## config.mk

```make
export PLATFORM = asap7
export DESIGN_NAME = hazard_ctrl
export DESIGN_NICKNAME = d
export VERILOG_FILES = /design/src/rtl/pipe_pkg.sv /design/src/rtl/fwd_sel.sv /design/src/rtl/hazard_ctrl.sv
export SDC_FILE = /design/constraint.sdc
export NUM_CORES = 1
export LEC_CHECK = 0
export BUFFER_PORTS_ARGS = -buffer_cell BUFx4_ASAP7_75t_R
export CORE_ASPECT_RATIO = 1.1
export CORE_UTILIZATION = 44
export CORNER = BC
export CTS_CLUSTER_DIAMETER = 15
export DETAILED_ROUTE_END_ITERATION = 10
export PLACE_DENSITY = 0.62
export SYNTH_ARGS = -nofsm -noshare
export SYNTH_HDL_FRONTEND = slang
export SYNTH_HIERARCHICAL = 1
export SYNTH_MINIMUM_KEEP_SIZE = 0
export SYNTH_SLANG_ARGS = --single-unit
```

## constraint.sdc

```tcl
# times in ps, capacitances in fF
create_clock -name clk -period 290 [get_ports clk]
set_input_delay 14.5 -clock clk [delete_from_list [all_inputs] [get_ports clk]]
set_output_delay 14.5 -clock clk [all_outputs]
set_load 2 [all_outputs]
```

## src/rtl/pipe_pkg.sv

```systemverilog
// Shared types and constants for the pipeline hazard controller.
//   slot_t       : one shadow-pipeline entry {valid, rf_we, is_load, wR}
//   FWD_*        : operand source select encoding (RF / EX / MEM / WB)
//   REG_AW       : register index width
//   slot_writes(): true when a slot will write a given non-zero register
package pipe_pkg;

    localparam int REG_AW = 5;

    typedef struct packed {
        logic              valid;
        logic              rf_we;
        logic              is_load;
        logic [REG_AW-1:0] wR;
    } slot_t;

    localparam logic [1:0] FWD_RF  = 2'd0;
    localparam logic [1:0] FWD_EX  = 2'd1;
    localparam logic [1:0] FWD_MEM = 2'd2;
    localparam logic [1:0] FWD_WB  = 2'd3;

    // x0 is hard-wired zero, so a "write" to it never creates a dependency.
    function automatic logic slot_writes(input slot_t s, input logic [REG_AW-1:0] r);
        return s.valid & s.rf_we & (s.wR == r) & (r != '0);
    endfunction

endpackage

```

## src/rtl/fwd_sel.sv

```systemverilog
// Operand forwarding selector for one source operand.
// Ports:
//   rs       in  REG_AW  source register index
//   rs_used  in  1       instruction actually reads this operand
//   ex_slot  in  slot_t  shadow EX entry
//   mem_slot in  slot_t  shadow MEM entry
//   wb_slot  in  slot_t  shadow WB entry
//   sel      out 2       FWD_RF / FWD_EX / FWD_MEM / FWD_WB
// The youngest producer wins. A load in EX has no data yet, so it is skipped
// here (the hazard logic stalls for it) and the search continues in MEM/WB.
module fwd_sel
    import pipe_pkg::*;
(
    input  logic [REG_AW-1:0] rs,
    input  logic              rs_used,
    input  slot_t             ex_slot,
    input  slot_t             mem_slot,
    input  slot_t             wb_slot,
    output logic [1:0]        sel
);

    always_comb begin
        sel = FWD_RF;
        if (rs_used) begin
            if (slot_writes(ex_slot, rs) && !ex_slot.is_load) begin
                sel = FWD_EX;
            end else if (slot_writes(mem_slot, rs)) begin
                sel = FWD_MEM;
            end else if (slot_writes(wb_slot, rs)) begin
                sel = FWD_WB;
            end
        end
    end

endmodule

```

## src/rtl/hazard_ctrl.sv

```systemverilog
// Pipeline hazard controller for the 5-stage core.
// Tracks in-flight destination registers in a shadow EX/MEM/WB pipeline and
// produces stall/flush controls for IF/ID and ID/EX plus forwarding selects.
// Ports:
//   clk, rst                 clock, asynchronous active-high reset
//   ext_stall                freeze whole pipeline (memory/bus not ready)
//   id_valid .. id_wR        decoded fields of the instruction in ID
//   ex_br_taken              EX resolved a taken branch/jump
//   pc_stall, ifid_stall     hold PC / IF/ID
//   ifid_flush, idex_flush   bubble IF/ID / ID/EX on next edge
//   fwd_a_sel, fwd_b_sel     rD1 / rD2 source select
//   stall_cnt, flush_cnt     saturating load-use stall / branch flush counters
// Control priority: ext_stall > taken branch > load-use.
module hazard_ctrl #(
    parameter int REG_AW = 5,
    parameter int CNT_W  = 16
) (
    input  logic              clk,
    input  logic              rst,
    input  logic              ext_stall,
    input  logic              id_valid,
    input  logic [REG_AW-1:0] id_rs1,
    input  logic [REG_AW-1:0] id_rs2,
    input  logic              id_rs1_used,
    input  logic              id_rs2_used,
    input  logic              id_rf_we,
    input  logic              id_is_load,
    input  logic [REG_AW-1:0] id_wR,
    input  logic              ex_br_taken,
    output logic              pc_stall,
    output logic              ifid_stall,
    output logic              ifid_flush,
    output logic              idex_flush,
    output logic [1:0]        fwd_a_sel,
    output logic [1:0]        fwd_b_sel,
    output logic [CNT_W-1:0]  stall_cnt,
    output logic [CNT_W-1:0]  flush_cnt
);

    import pipe_pkg::*;

    localparam logic [CNT_W-1:0] CNT_MAX = {CNT_W{1'b1}};
    localparam logic [CNT_W-1:0] CNT_ONE = {{(CNT_W-1){1'b0}}, 1'b1};

    slot_t ex_q;
    slot_t mem_q;
    slot_t wb_q;
    slot_t id_slot;

    logic lu;
    logic br;

    // ID fields squashed to an empty slot when ID holds no real instruction.
    always_comb begin
        id_slot = '0;
        if (id_valid) begin
            id_slot.valid   = 1'b1;
            id_slot.rf_we   = id_rf_we;
            id_slot.is_load = id_is_load;
            id_slot.wR      = id_wR;
        end
    end

    assign lu = id_valid & ex_q.is_load &
                ((id_rs1_used & slot_writes(ex_q, id_rs1)) |
                 (id_rs2_used & slot_writes(ex_q, id_rs2)));

    // A taken indication with nothing valid in EX is spurious.
    assign br = ex_br_taken & ex_q.valid;

    // Controls are forced low while reset is held so the surrounding pipeline
    // registers never see a stall or flush request during reset.
    always_comb begin
        pc_stall   = 1'b0;
        ifid_stall = 1'b0;
        ifid_flush = 1'b0;
        idex_flush = 1'b0;
        if (!rst) begin
            if (ext_stall) begin
                pc_stall   = 1'b1;
                ifid_stall = 1'b1;
            end else if (br) begin
                ifid_flush = 1'b1;
                idex_flush = 1'b1;
            end else if (lu) begin
                pc_stall   = 1'b1;
                ifid_stall = 1'b1;
                idex_flush = 1'b1;
            end
        end
    end

    // Shadow pipeline; a held branch stays in EX across ext_stall and fires
    // on the first free cycle.
    always_ff @(posedge clk or posedge rst) begin
        if (rst) begin
            ex_q  <= '0;
            mem_q <= '0;
            wb_q  <= '0;
        end else if (!ext_stall) begin
            ex_q  <= idex_flush ? '0 : id_slot;
            mem_q <= ex_q;
            wb_q  <= mem_q;
        end
    end

    always_ff @(posedge clk or posedge rst) begin
        if (rst) begin
            stall_cnt <= '0;
            flush_cnt <= '0;
        end else if (!ext_stall) begin
            if (br) begin
                if (flush_cnt != CNT_MAX) flush_cnt <= flush_cnt + CNT_ONE;
            end else if (lu) begin
                if (stall_cnt != CNT_MAX) stall_cnt <= stall_cnt + CNT_ONE;
            end
        end
    end

    fwd_sel u_fwd_a (
        .rs       (id_rs1),
        .rs_used  (id_rs1_used),
        .ex_slot  (ex_q),
        .mem_slot (mem_q),
        .wb_slot  (wb_q),
        .sel      (fwd_a_sel)
    );

    fwd_sel u_fwd_b (
        .rs       (id_rs2),
        .rs_used  (id_rs2_used),
        .ex_slot  (ex_q),
        .mem_slot (mem_q),
        .wb_slot  (wb_q),
        .sel      (fwd_b_sel)
    );

endmodule
```

==> results of run 1 <==
power by group:
| group | leakage [uW] | internal (uW) | switching, uW | total (uW) |
|---|---|---|---|---|
| combinational | 0.0309 | 130 | 108 | 238 |
| sequential | 0.00648 | 270 | 31.9 | 302 |
| clock | 0.000805 | 84.7 | 86.2 | 171 |
worst max-delay path: cells and delay by family, from the launching register on:
| family | cells | cell delay (ps) |
|---|---|---|
| flip-flops | 1 | 56 |
| buffers and inverters | 2 | 34 |
| XOR/XNOR | 1 | 30 |
| AO/OA/AOI/OAI | 3 | 56 |
| AND/OR/NAND/NOR | 2 | 43 |
registers in the layout, indices dropped and copies added (netlist names):
register,count
flush_cnt,16
wb_q,7
stall_cnt,16
ex_q,8
mem_q,7
worst max path at each step:
stage / start / to
after CTS: ex_q[4] / pc_stall
after detailed placement: ex_q[1] / stall_cnt[9]
after floorplan: ex_q[1] / pc_stall
final: ex_q[4] / pc_stall
after global routing: ex_q[4] / pc_stall
after global placement: ex_q[1] / stall_cnt[1]
metal layers:
metal	track usage [%]	routed length, um	part of all wire, %
M7	0	0	0
M6	0	0	0
M5	2.11	31	3.1
M4	2.23	70	7.0
M3	15.9	505	50
M2	16.8	395	39
what timing repair did:
action                                 CTS  global route
gates resized for setup                  0             4
hold buffers                            16             0
endpoints found under the hold margin   10             0
setup endpoints to repair                0             3
setup buffers                            0             9
metrics by stage:
stage               hold WS [ps]  setup slack (ps)  power [uW]  instance area (um^2)
finish                      6.89              8.22         711                  63.6
floorplan                   19.1              55.8         475                  52.5
global route                5.56            0.0469         736                  63.6
CTS                         5.13              2.53         716                  62.7
global placement            29.5              46.1         541                  60.6
detailed placement          29.3              44.9         544                  60.6
cell usage in the layout (no fill, tap or decap), drive strengths merged:
master	count
BUF	98
NOR2	8
OR5	4
OAI21	5
XNOR2	37
DFFASRHQN	54
XOR2	8
AND3	6
OR3	13
OA211	6
AO32	9
TIEHI	54
AND4	16
NOR3	1
OR2	4
OR4	10
AOI22	6
AND5	11
NAND3	1
AO22	1
OA21	17
AO21	5
AOI21	4
INV	80
NAND2	23
AND2	14
OA222	4
cell type report:
cell class / instances / share of cell area [%]
inverter: 80 / 5.67
clock buffer: 8 / 1.56
timing repair buffer: 90 / 13.6
multi-input combinational: 213 / 39.5
tap: 82 / 3.76
sequential: 54 / 32.2
tie: 54 / 3.72
==> parameters.txt, run 1 <==
Parameter                              Value

Status
  Status    completed

Timing
  Setup TNS    0 ps
  Unrepaired setup endpoints after global routing    false
  Fin crit share    97.2%
  Actual transition at the worst max-transition pin    112 ps
  Post-route clock skew    2.79 ps
  Setup violations, final    0
  Maximum clock frequency    3550 MHz
  Max-slew headroom at the worst pin    64.9%
  Pins over their slew limit    0
  Fin crit period    282 ps
  Hold violation count in the final report    0

Min path
  Path class of the lowest-slack min-delay path    primary input to asynchronous set/reset pin

Die
  Chip height    13.2 um
  CORE AREA    112 um^2
  Starting density of the core    44.7%
  DIE AREA    161 um^2
  Horizontal die dimension    12.2 um
  Number of ports placed on the die boundary    64
  Std-Cell Rows    41

Cells and area
  Area of all sequential standard cells    20.5 um^2
  Number of cells in the finished layout apart from fillers    581
  Diode insertion count for antenna repair    0
  Post-layout net count    522
  Number of inserted filler cells in the final layout    629
  Synth-to-Final Area Change    26.6%
  Share of post-route cells with drive strength above 1    37.9%
  Footprint of the multi-input gates    25.1 um^2
  Final core utilization    56.6%

Drt
  Average routed wire per standard cell    1.73 um
  Number of nets still failing antenna checks after routing    0
  First DRT Iteration DRCs    70
  Vias after detailed routing    3626
  First-pass iteration count of the detailed router    4
  # DRC    0
  Routed wire length    1.00 mm
  Avg Vias per Cell    6.24

CTS
  TritonCTS sink count    54
  Depth of the CTS H-tree    2
  Clock Pin Slew Worst Setup and Hold Paths    21 ps
  TritonCTS clock tree    done
  Maximum buffer depth of the clock tree    2
  Number of buffers added by the clock tree synthesis step    5
  Clock root buffer master    BUFx4
  Later-pin clock latency in the skew report    44 ps

Critical path
  CP peak stage delay    56 ps
  Maximum net fanout on the critical path    10
  Critical path required time    276 ps
  Arrival time reported for the critical path endpoint    267 ps
  Worst r2r path cells    9
  Reg2reg end    stall_cnt[14]
  Critical R2R Launch    ex_q[4]
  Slowest cell on crit path    DFFASRHQNx1
  Reg-to-reg setup timing slack    21 ps
  Critical Path, Cell by Cell    XOR2x2 > AND5x1 > OA211x2 > AO32x1 > BUFx6f > AO21x1 > AND2x2 > BUFx4
  CP endpoint kind    output port
  Crit path kind    flop to output port
  CP Launch Type    flop

Placed design
  Placed Instances    548
  Number of buffer cells added on primary ports    63
  Placer congestion estimate    0.536
  Half-perimeter wire length of the detailed placement result    762 um

Pwr
  Leak    0.0382 uW
  Maximum vdd ir drop    0.00507 V
  Power per unit of standard cell area    11200 mW/mm^2

GRT
  Via count of the first global-routing pass    3538
  Wire length of the first global-routing pass    1.64 mm
  Largest net degree at the start of global routing    52
  Final global-route overflow total    0
  GRT Total Usage    7.60%

Run
  Max-Cap Viols    0

Synthesis
  Avg Inst Size Synth    0.141 um^2
  Synthesized instance count    357
  Synthesis warning total    34
  Total standard cell area after synthesis    50.2 um^2
No activity file was read; power rests on OpenSTA's default activity.
==> inputs of run 2 (changes only) <==
--- a/config.mk
+++ b/config.mk
@@ -7,11 +7,12 @@
 export LEC_CHECK = 0
 export BUFFER_PORTS_ARGS = -buffer_cell BUFx4_ASAP7_75t_R
 export CORE_ASPECT_RATIO = 1.1
-export CORE_UTILIZATION = 44
+export CORE_UTILIZATION = 56
 export CORNER = BC
 export CTS_CLUSTER_DIAMETER = 15
 export DETAILED_ROUTE_END_ITERATION = 10
-export PLACE_DENSITY = 0.62
+export PLACE_DENSITY = 0.76
+export REMOVE_ABC_BUFFERS = 1
 export SYNTH_ARGS = -nofsm -noshare
 export SYNTH_HDL_FRONTEND = slang
 export SYNTH_HIERARCHICAL = 1
==> run 2 against run 1 <==
  * Die area fell by 18%
  * Via count rose by 1.1%
  * First-iteration DRC count rose by 30%
  * Maximum frequency rose by 2.3%
  * Setup slack improved by 6.4 ps
  * Critical path depth fell by 1
  * Largest power group unchanged
  * Combinational power barely moved
  * Worst hold slack improved by 0.081 ps
==> parameters.txt, run 2 (synthesis gave the netlist of run 1 again) <==
Parameter                              Value

Status
  Status    completed

Timing
  Max-slew headroom at the worst pin    75.8%
  Unrepaired setup endpoints after global routing    false
  Fin crit share    95.0%
  Fin crit period    275 ps
  Actual transition at the worst max-transition pin    77.6 ps
  Pins over their slew limit    0
  Crit path setup slack, layout    14.6 ps
  Maximum clock frequency    3630 MHz
  Setup violations, final    0
  Setup TNS    0 ps
  Post-route clock skew    5.07 ps
  Hold violation count in the final report    0

Critical path
  CP endpoint kind    output port
  Arrival time reported for the critical path endpoint    261 ps
  Maximum net fanout on the critical path    6
  Crit path kind    flop to output port
  Reg-to-reg setup timing slack    29 ps
  Critical path required time    276 ps
  CP Launch Type    flop

GRT
  Wire length of the first global-routing pass    1.59 mm
  GRT Total Usage    9.20%
  Largest net degree at the start of global routing    31
  Via count of the first global-routing pass    3530
  Final global-route overflow total    0

Drt
  Avg Vias per Cell    6.43
  Routed wire length    948 um
  Routed length on M2    337 um
  Vias after detailed routing    3665
  First DRT Iteration DRCs    91
  M3 wire length    494 um
  First-pass iteration count of the detailed router    4
  Number of nets still failing antenna checks after routing    0
  Amount of wire on M4 after detailed routing    74 um
  # DRC    0
  Average routed wire per standard cell    1.66 um

Die
  CORE AREA    87.1 um^2
  Horizontal die dimension    11.0 um
  DIE AREA    132 um^2
  Number of ports placed on the die boundary    64
  Std-Cell Rows    36
  Starting density of the core    57.6%
  Chip height    11.9 um

Cells and area
  Post-layout net count    521
  Synth-to-Final Area Change    25.4%
  Final core utilization    72.3%
  Most used cells in the layout excluding fill and tap cells    INVx1 (76), BUFx4 (63), DFFASRHQNx1 (54), TIEHIx1 (54), XNOR2x2 (25)
  Share of post-route cells with drive strength above 1    37.8%
  Number of inserted filler cells in the final layout    467
  Footprint of the multi-input gates    25.2 um^2
  Diode insertion count for antenna repair    0
  Area of all sequential standard cells    20.5 um^2
  Registers with the most flip-flops    flush_cnt: 16 flops, stall_cnt: 16 flops, ex_q: 8 flops
  Most common cell after layout, fill and taps aside    INVx1

CTS
  Clock root buffer master    BUFx2
  TritonCTS sink count    54
  Depth of the CTS H-tree    2
  Later-pin clock latency in the skew report    44 ps
  Number of buffers added by the clock tree synthesis step    5
  TritonCTS clock tree    done
  Clock Pin Slew Worst Setup and Hold Paths    36 ps
  Maximum buffer depth of the clock tree    2

Pwr
  Leak    0.0376 uW
  Power per unit of standard cell area    11200 mW/mm^2
  Maximum vdd ir drop    0.00424 V

Placed design
  Half-perimeter wire length of the detailed placement result    757 um
  Placer congestion estimate    0.572
  Number of buffer cells added on primary ports    63
  Pre-CTS WS    33.1 ps

Min path
  Path class of the lowest-slack min-delay path    primary input to asynchronous set/reset pin

Run
  Max-Cap Viols    0
## run 2: repair_timing
item	in CTS	in global routing
endpoints found under the setup margin	3	0
gates resized for setup	1	0
hold buffers	19	0
setup buffers	2	0
hold endpoints to repair	13	0
## run 2: final timing paths
path | cells after the start | from | end
setup / recovery | 7 | ex_q[1] | idex_flush
hold / removal | 4 | rst | stall_cnt[3]
setup reg to reg | 7 | ex_q[1] | stall_cnt[1]
hold reg to reg | 1 | flush_cnt[15] | flush_cnt[15]
max in group asynchronous | 5 | rst | wb_q[7]
min in group clk | 3 | id_valid | ex_q[7]
## run 2: metal layers
layer	vias to the layer above	GRT usage (%)	part of all wire [%]
M7	-	0	0
M4	42	2.34	7.8
M5	0	2.81	4.4
M3	204	20.4	52
M2	2013	19.2	36
M1	1406	-	-
M6	0	0	0
## run 2: layout make-up
class / instances / share of cell area (%)
well taps: 72 / 3.33
clock inverters: 1 / 0.116
clock buffers: 7 / 1.32
flip-flops and latches: 54 / 32.5
tie cells: 54 / 3.75
inverters: 80 / 5.69
multi-input cells: 213 / 39.9
repair buffers: 89 / 13.4
## run 2: per-stage QoR
step,total power [uW],hold slack [ps],cells,cell area (um^2)
after floorplan,470,16.5,401,51.6
final,705,6.97,570,63.0
after global placement,542,32.9,541,60.5
after CTS,707,6.42,570,63.0
after detailed placement,543,33.1,541,60.5
after global routing,726,5.65,570,63.0
## run 2: power breakdown
part / switching, uW / internal (uW) / total, uW
sequential: 31.9 / 270 / 302
combinational: 109 / 131 / 240
clock: 89.6 / 72.9 / 162
## run 2: critical path, stage by stage (launching register included)
cell	delay (ps)
DFFASRHQNx1	57
XOR2x2	25
AND5x1	17
OA211x2	27
AO32x2	33
BUFx3	18
OA211x2	21
BUFx4	20
==> inputs of run 3 (changes only) <==
--- a/config.mk
+++ b/config.mk
@@ -11,10 +11,8 @@
 export CORNER = BC
 export CTS_CLUSTER_DIAMETER = 15
 export DETAILED_ROUTE_END_ITERATION = 10
-export PLACE_DENSITY = 0.76
+export PLACE_DENSITY = 0.77
 export REMOVE_ABC_BUFFERS = 1
 export SYNTH_ARGS = -nofsm -noshare
 export SYNTH_HDL_FRONTEND = slang
-export SYNTH_HIERARCHICAL = 1
-export SYNTH_MINIMUM_KEEP_SIZE = 0
 export SYNTH_SLANG_ARGS = --single-unit
==> constraint.sdc (replaced) <==
# times in ps, capacitances in fF
create_clock -name clk -period 300 [get_ports clk]
set_input_delay 15 -clock clk [delete_from_list [all_inputs] [get_ports clk]]
set_output_delay 15 -clock clk [all_outputs]
set_load 2 [all_outputs]
==> run 3 against run 2 <==
  * Sequential power decreased by 1%
  * Sequential share of layout area is 2.8 points higher
  * Critical path depth did not move
  * Register-to-register slack improved by 25 ps
  * Largest cell class unchanged
  * Global-route usage fell by 0.42 points
  * Die area fell by 7.2%
==> parameters.txt, run 3 <==
Parameter                              Value

Status
  Status    completed

CTS
  TritonCTS sink count    54
  Number of buffers added by the clock tree synthesis step    5
  TritonCTS clock tree    done
  Maximum buffer depth of the clock tree    2
  Depth of the CTS H-tree    2
  Post-CTS sizing    0
  Later-pin clock latency in the skew report    43 ps
  Number of post-CTS setup repair buffers    0
  Count of hold-fix buffers inserted at cts    15
  Clock root buffer master    BUFx2
  Clock Pin Slew Worst Setup and Hold Paths    35 ps

Synthesis
  Synthesis warning total    1
  Synthesized-area fraction occupied by adder cells    0%
  Avg Inst Size Synth    0.151 um^2
  Synth cell count leaders    DFFASRHQNx1 (54), INVx1 (51), XNOR2x2 (24)
  Synth Register Bits    54
  Main combinational cell family by area after synthesis    simple AND/OR/NAND/NOR gates
  Most repeated cell in the gate-level netlist after synthesis    DFFASRHQNx1
  Library cell occupying the most area in the post-synthesis netlist    DFFASRHQNx1
  Top cells by area, synth    DFFASRHQNx1 (45%), XNOR2x2 (8.4%), XOR2x2 (5.9%), INVx1 (4.9%), AOI21x1 (3.3%)
  Area fraction in compound gates after synthesis    12.0%
  Share of the synthesized area in the top cell type    44.7%
  Total standard cell area after synthesis    45.8 um^2
  Simple-gate portion of the synthesized area    19.3%
  Sequential fraction of the synthesis area    44.7%
  Main flop type after synthesis    DFFASRHQNx1
  Post-synthesis cell type count    30
  Synthesized instance count    303
  Parity-gate share of the synthesized area counting xor and xnor cells    17.4%
  Async set-reset flop share out of synthesis    100%

Drt
  First-pass iteration count of the detailed router    3
  M3 wire length    430 um
  Avg Vias per Cell    6.20
  # DRC    0
  Routed wire length    853 um
  Number of nets still failing antenna checks after routing    0
  First DRT Iteration DRCs    53
  Average routed wire per standard cell    1.69 um
  Amount of wire on M4 after detailed routing    79 um
  Vias after detailed routing    3138
  Routed length on M2    306 um

Die
  Chip height    11.5 um
  Number of ports placed on the die boundary    64
  Std-Cell Rows    34
  DIE AREA    122 um^2
  Starting density of the core    58.1%
  CORE AREA    78.8 um^2
  Horizontal die dimension    10.6 um

Cells and area
  Most used cells in the layout excluding fill and tap cells    BUFx4 (63), DFFASRHQNx1 (54), TIEHIx1 (54)
  Post-route cell area    57.9 um^2
  Number of inserted filler cells in the final layout    425
  Registers with the most flip-flops    flush_cnt: 16 flops, stall_cnt: 16 flops, ex_q: 8 flops
  Synth-to-Final Area Change    26.4%
  Most common cell after layout, fill and taps aside    BUFx4
  Post-layout net count    461
  Diode insertion count for antenna repair    0
  Share of post-route cells with drive strength above 1    38.8%

Placed design
  Half-perimeter wire length of the detailed placement result    668 um
  Post-DP Area    56.0 um^2
  Number of buffer cells added on primary ports    63
  Placer congestion estimate    0.567

Critical path
  Most used cell along the critical path    AND4x1
  Maximum net fanout on the critical path    3
  Worst Path Buf+Inv    1
  Critical path required time    285 ps
  Crit path kind    flop to output port
  CP peak stage delay    56 ps
  CP endpoint kind    output port
  Critical Path, Cell by Cell    XOR2x2 > AND4x1 > AND4x1 > OA211x2 > AO21x1 > AND3x1 > BUFx4
  CP Launch Type    flop
  Slowest cell on crit path    DFFASRHQNx1
  Arrival time reported for the critical path endpoint    254 ps
  Cell family with the largest share of critical-path delay    simple AND/OR/NAND/NOR gates
  Reg-to-reg setup timing slack    53 ps

Timing
  Maximum clock frequency    3720 MHz
  Post-route clock skew    4.62 ps
  Max-slew headroom at the worst pin    79.6%
  Actual transition at the worst max-transition pin    65.4 ps
  Fin crit share    89.6%
  Unrepaired setup endpoints after global routing    false
  Fin crit period    269 ps
  Pins over their slew limit    0
  Hold violation count in the final report    0
  Setup violations, final    0
  Setup TNS    0 ps

GRT
  Largest net degree at the start of global routing    33
  Final global-route overflow total    0
  M3 track demand over resource    17.7%
  Global-route track usage on M4    2.79%
  Wire length of the first global-routing pass    1.41 mm
  Via count of the first global-routing pass    2964
  M2 track demand over resource in global routing    19.7%
  GRT Total Usage    8.78%
  Layer with the highest usage    M2

Min path
  Path class of the lowest-slack min-delay path    primary input to flop

Run
  Max-Cap Viols    0

Pwr
  Maximum vdd ir drop    0.00357 V
  Leak    0.0336 uW
  Power per unit of standard cell area    11000 mW/mm^2
==> run 3: cell families (layout without fill, tap and decap cells) <==
| logic type | count (synthesis) | in the layout |
|---|---|---|
| simple gates | 94 | 94 |
| buf+inv | 58 | 140 |
| flops | 54 | 54 |
| xor+xnor | 49 | 49 |
| compound gates | 47 | 47 |
| other cells | 1 | 54 |
==> run 3: metrics by stage <==
step	total power [uW]	hold WS, ps	setup slack (ps)	utilization, %	cells
5_1_grt	658	5.44	23.5	73.5	506
4_1_cts	641	6.31	29.3	73.5	506
3_5_place_dp	500	35.2	59.1	71.1	483
2_1_floorplan	435	17.5	72.3	-	350
6_report	639	6.96	31.1	73.5	506
3_3_place_gp	497	35.0	61.8	71.1	483
==> run 3: report_power, final <==
group	switching, uW	internal [uW]
logic	79.5	120
registers	38.9	259
clock network	85.0	56.1
total	203	435
==> run 3: layer usage <==
layer | vias up | share of wire, %
M5 | 0 | 4.3
M3 | 173 | 50
M1 | 1206 | -
M2 | 1719 | 36
M6 | 0 | 0
M4 | 40 | 9.3
M7 | - | 0
==> run 3: final timing paths <==
kind                               start            end  cells after the start
max                              ex_q[4]     idex_flush                      7
min                            ext_stall        ex_q[6]                      2
max reg2reg                      ex_q[4]   stall_cnt[7]                      6
min reg2reg                flush_cnt[15]  flush_cnt[15]                      1
max in group asynchronous            rst        wb_q[0]                      4
min in group asynchronous            rst        ex_q[3]                      4
==> run 3: layout make-up <==
class / count / area [um^2] / area share, %
tie: 54 / 2.36 / 4.08
clock inverter: 1 / 0.102 / 0.176
inverter: 52 / 2.29 / 3.95
clock buffer: 7 / 0.714 / 1.23
sequential: 54 / 20.5 / 35.3
timing repair buffer: 80 / 7.70 / 13.3
multi-input combinational: 190 / 22.3 / 38.5
tap: 68 / 1.98 / 3.42
